**config.mk**
```make
export PLATFORM = asap7
export DESIGN_NAME = vending_lcd_text_builder
export DESIGN_NICKNAME = d
export VERILOG_FILES = /design/src/rtl/vending_lcd_text_builder.sv
export SDC_FILE = /design/constraint.sdc
export NUM_CORES = 1
export LEC_CHECK = 0
export ABC_CLOCK_PERIOD_IN_PS = 810
export BUFFER_PORTS_ARGS = -buffer_cell BUFx2_ASAP7_75t_R
export CELL_PAD_IN_SITES_DETAIL_PLACEMENT = 1
export CELL_PAD_IN_SITES_GLOBAL_PLACEMENT = 1
export CORE_ASPECT_RATIO = 0.8
export CORE_MARGIN = 1
export CORE_UTILIZATION = 41
export CORNER = TC
export CTS_CLUSTER_SIZE = 28
export DETAILED_ROUTE_END_ITERATION = 8
export GPL_TIMING_DRIVEN = 0
export PLACE_DENSITY = 0.87
export SYNTH_ARGS = -nofsm -noshare
export SYNTH_HDL_FRONTEND = slang
export SYNTH_SLANG_ARGS = --single-unit
```
**constraint.sdc**
```tcl
# times in ps, capacitances in fF
create_clock -name clk_100hz -period 810 [get_ports clk_100hz]
set_clock_uncertainty 20 [all_clocks]
set_input_delay 81 -clock clk_100hz [delete_from_list [all_inputs] [get_ports clk_100hz]]
set_output_delay 81 -clock clk_100hz [all_outputs]
set_load 2 [all_outputs]
```
**src/rtl/vending_lcd_text_builder.sv**
```systemverilog
// Builds the two 16-character LCD lines and the cursor address for the vending machine.
// Line 1 shows the balance, converted to decimal by double-dabble; line 2 shows the idle prompt or a timed event message.
module vending_lcd_text_builder #(
    parameter int unsigned MSG_TICKS = 200
) (
    input  logic         clk_100hz,
    input  logic         rst,
    input  logic [13:0]  balance_i,
    input  logic         upd_i,
    input  logic         ev_valid_i,
    input  logic [2:0]   ev_code_i,
    output logic [127:0] line1_text_o,
    output logic [127:0] line2_text_o,
    output logic [6:0]   ddram_address_o,
    output logic         busy_o,
    output logic         msg_active_o
);

    localparam logic [1:0] StIdle = 2'd0;
    localparam logic [1:0] StConv = 2'd1;
    localparam logic [1:0] StFmt  = 2'd2;

    localparam logic [13:0]  MaxShown   = 14'd9999;
    localparam logic [3:0]   LastShift  = 4'd13;
    localparam logic [15:0]  MsgLast    = 16'(MSG_TICKS - 1);
    localparam logic [6:0]   AddrIdle   = 7'h0E;
    localparam logic [6:0]   AddrMsg    = 7'h40;
    localparam logic [7:0]   AsciiSpace = 8'h20;
    localparam logic [7:0]   AsciiZero  = 8'h30;
    localparam logic [7:0]   AsciiW     = 8'h57;

    localparam logic [87:0]  Line1Prefix = "BALANCE    ";
    localparam logic [127:0] Line1Reset  = "BALANCE       0W";
    localparam logic [127:0] TxtIdle     = "SELECT ITEM     ";
    localparam logic [127:0] TxtSoldOut  = "SOLD OUT        ";
    localparam logic [127:0] TxtNoMoney  = "NOT ENOUGH MONEY";
    localparam logic [127:0] TxtTakeItem = "TAKE YOUR ITEM  ";
    localparam logic [127:0] TxtChange   = "CHANGE RETURNED ";

    logic [1:0]   state_q, state_d;
    logic [13:0]  bin_q, bin_d;
    logic [15:0]  bcd_q, bcd_d;
    logic [3:0]   shift_cnt_q, shift_cnt_d;
    logic         busy_q, busy_d;
    logic         pending_q, pending_d;
    logic [127:0] line1_q, line1_d;
    logic [127:0] line2_q, line2_d;
    logic         msg_active_q, msg_active_d;
    logic [15:0]  msg_cnt_q, msg_cnt_d;
    logic [6:0]   ddram_q, ddram_d;

    logic [14:0]  bcd_adj;
    logic [13:0]  balance_clamped;
    logic [127:0] line1_fmt;
    logic         ev_legal;

    function automatic logic [7:0] to_ascii(input logic [3:0] digit);
        return AsciiZero + {4'h0, digit};
    endfunction

    function automatic logic [127:0] msg_text(input logic [2:0] code);
        logic [127:0] txt;
        case (code)
            3'd1:    txt = TxtSoldOut;
            3'd2:    txt = TxtNoMoney;
            3'd3:    txt = TxtTakeItem;
            default: txt = TxtChange;
        endcase
        return txt;
    endfunction

    assign balance_clamped = (balance_i > MaxShown) ? MaxShown : balance_i;
    assign ev_legal = ev_valid_i && (ev_code_i >= 3'd1) && (ev_code_i <= 3'd4);

    // Bit 15 of the adjusted value is shifted out, so the top nibble keeps only its low 3 bits.
    always_comb begin
        bcd_adj = bcd_q[14:0];
        for (int i = 0; i < 3; i++) begin
            if (bcd_q[4*i +: 4] >= 4'd5) begin
                bcd_adj[4*i +: 4] = bcd_q[4*i +: 4] + 4'd3;
            end
        end
        if (bcd_q[15:12] >= 4'd5) begin
            bcd_adj[14:12] = bcd_q[14:12] + 3'd3;
        end
    end

    // Leading zeros become spaces; the units digit is always shown.
    always_comb begin
        logic show3, show2, show1;
        show3 = (bcd_q[15:12] != 4'd0);
        show2 = show3 || (bcd_q[11:8] != 4'd0);
        show1 = show2 || (bcd_q[7:4] != 4'd0);
        line1_fmt = {Line1Prefix,
                     show3 ? to_ascii(bcd_q[15:12]) : AsciiSpace,
                     show2 ? to_ascii(bcd_q[11:8])  : AsciiSpace,
                     show1 ? to_ascii(bcd_q[7:4])   : AsciiSpace,
                     to_ascii(bcd_q[3:0]),
                     AsciiW};
    end

    always_comb begin
        state_d     = state_q;
        bin_d       = bin_q;
        bcd_d       = bcd_q;
        shift_cnt_d = shift_cnt_q;
        busy_d      = busy_q;
        pending_d   = pending_q;
        line1_d     = line1_q;
        case (state_q)
            StIdle: begin
                if (upd_i || pending_q) begin
                    state_d     = StConv;
                    bin_d       = balance_clamped;
                    bcd_d       = 16'h0000;
                    shift_cnt_d = 4'd0;
                    busy_d      = 1'b1;
                    pending_d   = 1'b0;
                end
            end
            StConv: begin
                pending_d      = pending_q || upd_i;
                {bcd_d, bin_d} = {bcd_adj, bin_q, 1'b0};
                shift_cnt_d    = shift_cnt_q + 4'd1;
                if (shift_cnt_q == LastShift) begin
                    state_d = StFmt;
                end
            end
            StFmt: begin
                pending_d = pending_q || upd_i;
                line1_d   = line1_fmt;
                busy_d    = 1'b0;
                state_d   = StIdle;
            end
            default: begin
                state_d = StIdle;
                busy_d  = 1'b0;
            end
        endcase
    end

    // A legal event always wins, including one that coincides with expiry.
    always_comb begin
        line2_d      = line2_q;
        msg_active_d = msg_active_q;
        msg_cnt_d    = msg_cnt_q;
        ddram_d      = ddram_q;
        if (ev_legal) begin
            line2_d      = msg_text(ev_code_i);
            msg_active_d = 1'b1;
            msg_cnt_d    = 16'd0;
            ddram_d      = AddrMsg;
        end else if (msg_active_q) begin
            if (msg_cnt_q == MsgLast) begin
                line2_d      = TxtIdle;
                msg_active_d = 1'b0;
                msg_cnt_d    = 16'd0;
                ddram_d      = AddrIdle;
            end else begin
                msg_cnt_d = msg_cnt_q + 16'd1;
            end
        end
    end

    always_ff @(posedge clk_100hz or negedge rst) begin
        if (!rst) begin
            state_q      <= StIdle;
            bin_q        <= 14'd0;
            bcd_q        <= 16'h0000;
            shift_cnt_q  <= 4'd0;
            busy_q       <= 1'b0;
            pending_q    <= 1'b0;
            line1_q      <= Line1Reset;
            line2_q      <= TxtIdle;
            msg_active_q <= 1'b0;
            msg_cnt_q    <= 16'd0;
            ddram_q      <= AddrIdle;
        end else begin
            state_q      <= state_d;
            bin_q        <= bin_d;
            bcd_q        <= bcd_d;
            shift_cnt_q  <= shift_cnt_d;
            busy_q       <= busy_d;
            pending_q    <= pending_d;
            line1_q      <= line1_d;
            line2_q      <= line2_d;
            msg_active_q <= msg_active_d;
            msg_cnt_q    <= msg_cnt_d;
            ddram_q      <= ddram_d;
        end
    end

    assign line1_text_o    = line1_q;
    assign line2_text_o    = line2_q;
    assign ddram_address_o = ddram_q;
    assign busy_o          = busy_q;
    assign msg_active_o    = msg_active_q;

endmodule

```
==> results of run 1 <==
==> cells by family after synthesis <==
logic type	count (synthesis)	share of synthesized area, %
XOR/XNOR	11	1.950
AND/OR/NAND/NOR	147	14.96
AO/OA/AOI/OAI	140	16.94
flip-flops	102	42.75
buffers and inverters	318	23.31
other	2	0.09671
==> routing by layer <==
layer	vias to the layer above	part of all wire [%]
M2	3651	38
M5	0	5.0
M6	0	0
M7	-	0
M1	2664	-
M4	161	12
M3	478	45
==> flip-flops by register name (all words and copies together), names as in the netlist <==
register,count
msg_cnt_q,16
line2_text_o,27
state_q,2
bcd_q,16
line1_text_o,19
busy_o,1
shift_cnt_q,4
bin_q,14
ddram_address_o,1
pending_q,1
msg_active_o,1
==> per-stage QoR <==
stage,utilization (%),hold WS (ps),cells
after floorplan,-,33.84,972
after global placement,52.98,35.99,1199
after detailed placement,53.43,36.97,1202
after CTS,54.28,7.404,1219
after global routing,54.28,4.106,1219
final,54.28,9.210,1219
==> cell type report <==
type                       count  area (sq um)  area share [%]
buffer                       243         17.80           15.26
clock buffer                  10        0.9914          0.8501
clock inverter                 6        0.7582          0.6501
inverter                      75         3.281           2.813
multi-input combinational    298         30.62           26.25
sequential                   102         38.67           33.15
tap                           96         2.799           2.400
tie                          254         11.11           9.526
timing repair buffer         135         10.60           9.089
==> worst max-delay path: stages (launching register included) <==
cell         delay (ps)
DFFASRHQNx1          70
INVx1                43
BUFx2                32
BUFx2                22
==> repair_timing <==
action,4_1_cts,5_1_grt
setup endpoints to repair,0,0
endpoints found under the hold margin,19,0
hold buffers,1,0
==> where the power goes <==
group	total (mW)	switching, mW	internal (mW)
Sequential	0.222	0.0333	0.189
Clock	0.0779	0.0525	0.0254
Combinational	0.302	0.156	0.146
==> path summary, 6_finish.rpt <==
kind                                    from           endpoint  slack (ps)  depth (start not counted)
max                        line2_text_o[123]  line2_text_o[108]         474                          3
min                                      rst   line2_text_o[68]           9                          2
max reg2reg                     msg_cnt_q[4]      msg_cnt_q[15]         482                          5
min reg2reg                        bin_q[11]          bin_q[12]          33                          1
max in group asynchronous                rst  line2_text_o[107]         638                          4
min in group clk_100hz          balance_i[3]           bin_q[3]           9                          3
==> synth_stat cells, drive strengths merged, types with 5 or more instances <==
cell,count
OAI21,21
AND4,6
AOI22,5
OA21,40
OR4,9
OR3,30
OA211,8
DFFASRHQN,102
INV,75
OAI22,10
AO21,35
XOR2,8
AOI21,7
NAND2,39
AND3,17
AND2,22
NOR2,15
BUF,243
AO32,11
==> metrics.md, run 1 <==
| Metric | Value |
|---|---|
| I/O pins | `between 200 and 300` |
| Largest net degree at the start of global routing | `31` |
| Kind of critical path | `reg -> out` |
| Status | `complete, no violations` |
| CP max FO | `12` |
| Synth top area share | `a little over two fifths` |
| M4 wire len | `243 um` |
| Row count | `48` |
| Post-synthesis cell area | `90.45 sq um` |
| Critical path required time | `709 ps` |
| Setup Viol. Count Final | `0` |
| Initial Utilization | `about 42%` |
| Relative slew margins | `70.37%` |
| TritonCTS clock tree | `built` |
| Fmax | `2980 MHz` |
| GRT overflow | `0` |
| Post-route ant nets | `0` |
| RSZ-0062 raised after global routing | `no` |
| First-pass detailed-route iteration total | `4` |
| Placed instance area | `114.8 sq um` |
| CP Capture Type | `primary output` |
| Post-Syn Instances | `720` |
| Share of layout cells above drive strength 1 | `between 40% and 50%` |
| 1st-iter DRT viols | `about 120` |
| Max-slew violation count | `0` |
| IO Port Bufs | `approximately 130` |
| Drt total wl | `2.045 mm` |
| Hold Vio Cnt, Final | `0` |
| Design area | `116.6 sq um` |
| Remaining DRCs | `0` |
| First-pass GRT wire length | `3.185 mm` |
| Clk Latency, worst-skew pair | `69 ps` |
| GR M3 Demand/Resource | `16.43%` |
| Asr flop ratio synth | `100.0%` |
| Max cap viols | `0` |
| GRT busiest layer | `M2` |
| Pwr Total | `0.6016 mW` |
| Area grow syn2layout | `28.93%` |
| Commonest cells after routing, fill and taps aside | `BUFx2, TIEHIx1, TIELOx1` |
| Leading cell type in the layout, fill and taps excluded | `BUFx2` |
| GRT Util Overall | `8.621%` |
| Arrival @ worst endpoint | `235 ps` |
| M3 wire len | `924 um` |
| Fillers | `1770` |
| Cell variety after synth | `33` |
| # Post-CTS Setup Buffers | `0` |
| Clk pin slew, worst setup/hold paths | `31 ps` |
| DIE AREA | `284.4 sq um` |
| Wirelength per Cell | `1.678 um` |
| Final WS setup | `474.4 ps` |
| Slew @ Worst Pin | `94.83 ps` |
| Hold Path Class | `in -> async` |
| Clk buf depth | `2` |
| M4 track utilization from global routing | `3.864%` |
| Clk root buf | `BUFx4` |
| Most common flop cell mapped by yosys | `DFFASRHQNx1` |
| Inserted Diodes | `0` |
| Pleak | `93.43 nW` |
| GR Util M2 | `between 15 and 20%` |
| Post-layout net count | `1139` |
| Fin Setup TNS | `0 ps` |
| Placer Congestion | `0.5581` |
| #FFs+latches synth | `just over 100` |
| Post-CTS Resized | `0` |
| Register area share after synthesis | `42.75%` |
| Yosys top cell by area | `DFFASRHQNx1` |
| Inserted Clock Buffers | `9` |
| HPWL after DPL | `about 1.7 mm` |
| Die Ht | `around 15 um` |
| H-tree levels | `3` |
| Peak VDD IR | `2.573 mV` |
| Critical Path Start Type | `flip-flop` |
| DRT M2 WL | `773 um` |
| CTS sink cnt | `102` |
| Core box area | `about 210 sq um` |
| Die Wd | `18.61 um` |
| Power density over the cells | `5158 nW/um^2` |
| Syn_area_per_cell | `~0.13 sq um` |
| Vias post-DR | `6954` |
| Vias in the first global route | `6590` |
| Routed vias/inst | `5.705` |
| Dpl ws | `488.4 ps` |
| Synth top area cells | `DFFASRHQNx1, BUFx2, OA21x2` |
| Part of the cycle the worst path needs | `41.43%` |
| Ys Warns | `1` |
| Post-layout minimum cycle time | `335.6 ps` |
(Power assumes the default switching activity.)
==> run 2: changes to the inputs <==
ABC_CLOCK_PERIOD_IN_PS = 270   (was 810)
CORE_UTILIZATION = 34   (was 41)
PLACE_DENSITY = 0.77   (was 0.87)
clock period = 270 ps   (was 810 ps; I/O delays follow)
==> run 2 against run 1 <==
Effect of this change: the flow now finishes with violations (negative setup slack); core utilization shrank 6.2 points; wire length grew 12%; design area grew 7.4%; worst hold slack lost 3.5 ps; sequential share of layout area shrank 2.3 points; setup slack lost 500 ps; cell count grew 8.2%; clock power grew to 3.3 times the previous value; die area grew 18%; sequential cell count is the same.
==> metrics.md, run 2 (synthesis results as in run 1) <==
| Metric | Value |
|---|---|
| Final WS setup | `-30.08 ps` |
| First-pass GRT wire length | `3.484 mm` |
| Slew @ Worst Pin | `165.5 ps` |
| Status | `finished, violations left` |
| Post-route ant nets | `0` |
| GRT Util Overall | `7.950%` |
| Critical path required time | `slightly above 300 ps` |
| Slowest stage cell, crit path | `DFFASRHQNx1` |
| Cell mode on critical path | `OR4x1` |
| DIE AREA | `approximately 340 sq um` |
| Placer Congestion | `0.5499` |
| Fillers | `~2000` |
| Inserted Clock Buffers | `9` |
| Core box area | `260.4 sq um` |
| Row count | `between 50 and 60` |
| Cell chain of the critical path | `OR4x1 -> OR3x2 -> OR4x1 -> XOR2x2 -> AND2x4` |
| Commonest cells after routing, fill and taps aside | `BUFx2, TIEHIx1, TIELOx1` |
| 1st-iter DRT viols | `178` |
| Leading cell type in the layout, fill and taps excluded | `BUFx2` |
| GRT overflow | `0` |
| Vias post-DR | `7469` |
| RSZ-0062 raised after global routing | `yes` |
| Seq. cell area | `just under 40 sq um` |
| Clk root buf | `BUFx4` |
| Area of the multi-input gates | `roughly 31 sq um` |
| Max-slew violation count | `0` |
| Critical Path Start Type | `flip-flop` |
| Area grow syn2layout | `38.52%` |
| Power density over the cells | `about 15000 nW/um^2` |
| Relative slew margins | `48.28%` |
| Post-layout minimum cycle time | `300.1 ps` |
| CP Capture Type | `flip-flop` |
| Die Wd | `20.24 um` |
| Clk buf depth | `2` |
| Share of layout cells above drive strength 1 | `48.39%` |
| Part of the cycle the worst path needs | `111.1%` |
| TritonCTS clock tree | `built` |
| Max cap viols | `0` |
| First-pass detailed-route iteration total | `2` |
| Largest net degree at the start of global routing | `42` |
| Max FFs per register | `27` |
| Setup Viol. Count Final | `25` |
| Fmax | `approximately 3300 MHz` |
| Clk Latency, worst-skew pair | `69 ps` |
| Wirelength per Cell | `1.737 um` |
| Die Ht | `approximately 17 um` |
| Kind of critical path | `reg -> reg` |
| Initial Utilization | `34.73%` |
| Hold Path Class | `in -> reg` |
| CTS sink cnt | `between 100 and 150` |
| Peak VDD IR | `5.211 mV` |
| Hold Vio Cnt, Final | `0` |
| Failing checks | `negative setup slack` |
| Hold Slack | `~5.7 ps` |
| Routed vias/inst | `approximately 5.7` |
| Remaining DRCs | `0` |
| I/O pins | `286` |
| Clk pin slew, worst setup/hold paths | `29 ps` |
| CP max stage delay | `76 ps` |
| Arrival @ worst endpoint | `332 ps` |
| Fin Setup TNS | `-247.1 ps` |
| Inserted Diodes | `0` |
| Pleak | `106.7 nW` |
| Dpl ws | `-48.75 ps` |
| Vias in the first global route | `6872` |
| IO Port Bufs | `131` |
| CP max FO | `4` |
| Drt total wl | `2.291 mm` |
| H-tree levels | `3` |
| HPWL after DPL | `1.700 mm` |
| Post-layout net count | `1229` |
==> run 2: critical path: cells and delay by family, from the launching register on <==
kind             cells  cell delay [ps]
AND/OR/NAND/NOR      4              153
flip-flops           1               76
XOR/XNOR             1               36
==> run 2: cell type report <==
type	count	share of cell area, %
Sequential cell	102	30.86
Multi-Input combinational cell	298	24.71
Buffer	242	14.48
Timing Repair Buffer	226	14.39
Tie cell	254	8.867
Inverter	75	2.653
Tap cell	106	2.467
Clock buffer	11	1.012
Clock inverter	5	0.5585
==> run 2: where the power goes <==
| group | switching (mW) | total, mW | internal [mW] |
|---|---|---|---|
| clock | 0.161 | 0.257 | 0.0964 |
| combinational | 0.494 | 0.974 | 0.480 |
| sequential | 0.0929 | 0.658 | 0.566 |
| total | 0.747 | 1.89 | 1.14 |
==> run 2: metrics by stage <==
stage	instance area [sq um]	util, %	cells	power (mW)
6_report	125.3	48.12	1319	1.889
3_5_place_dp	115.1	44.18	1211	1.587
5_1_grt	125.3	48.12	1319	1.964
4_1_cts	122.3	46.96	1292	1.869
3_3_place_gp	114.3	43.88	1209	1.569
2_1_floorplan	101.6	-	972	1.381
==> run 2: what timing repair did <==
item / in CTS / in global routing
cloned: 0 / 1
setup buffers: 12 / 27
hold buffers: 53 / 0
resized for setup: 12 / 17
hold endpoints to repair: 68 / 0
pin swaps: 5 / 16
setup endpoints to repair: 65 / 66
==> run 2: worst paths after layout <==
check	cells after the start	startpoint	to	slack, ps
max reg2reg	5	msg_cnt_q[6]	msg_cnt_q[15]	-30
min in group asynchronous	6	rst	msg_cnt_q[15]	15
max in group asynchronous	6	rst	line2_text_o[37]	100
min	4	ev_code_i[2]	line2_text_o[64]	6
max	5	msg_cnt_q[6]	msg_cnt_q[15]	-30
min reg2reg	1	bin_q[12]	bin_q[13]	34
==> run 2: per-layer routing <==
metal / up-vias / track usage [%] / wire length (um)
M1: 2844 / - / -
M2: 3922 / 18.18 / 862
M3: 533 / 15.19 / 1067
M4: 170 / 3.303 / 258
M5: 0 / 2.371 / 104
M6: 0 / 0 / 0
M7: - / 0 / 0
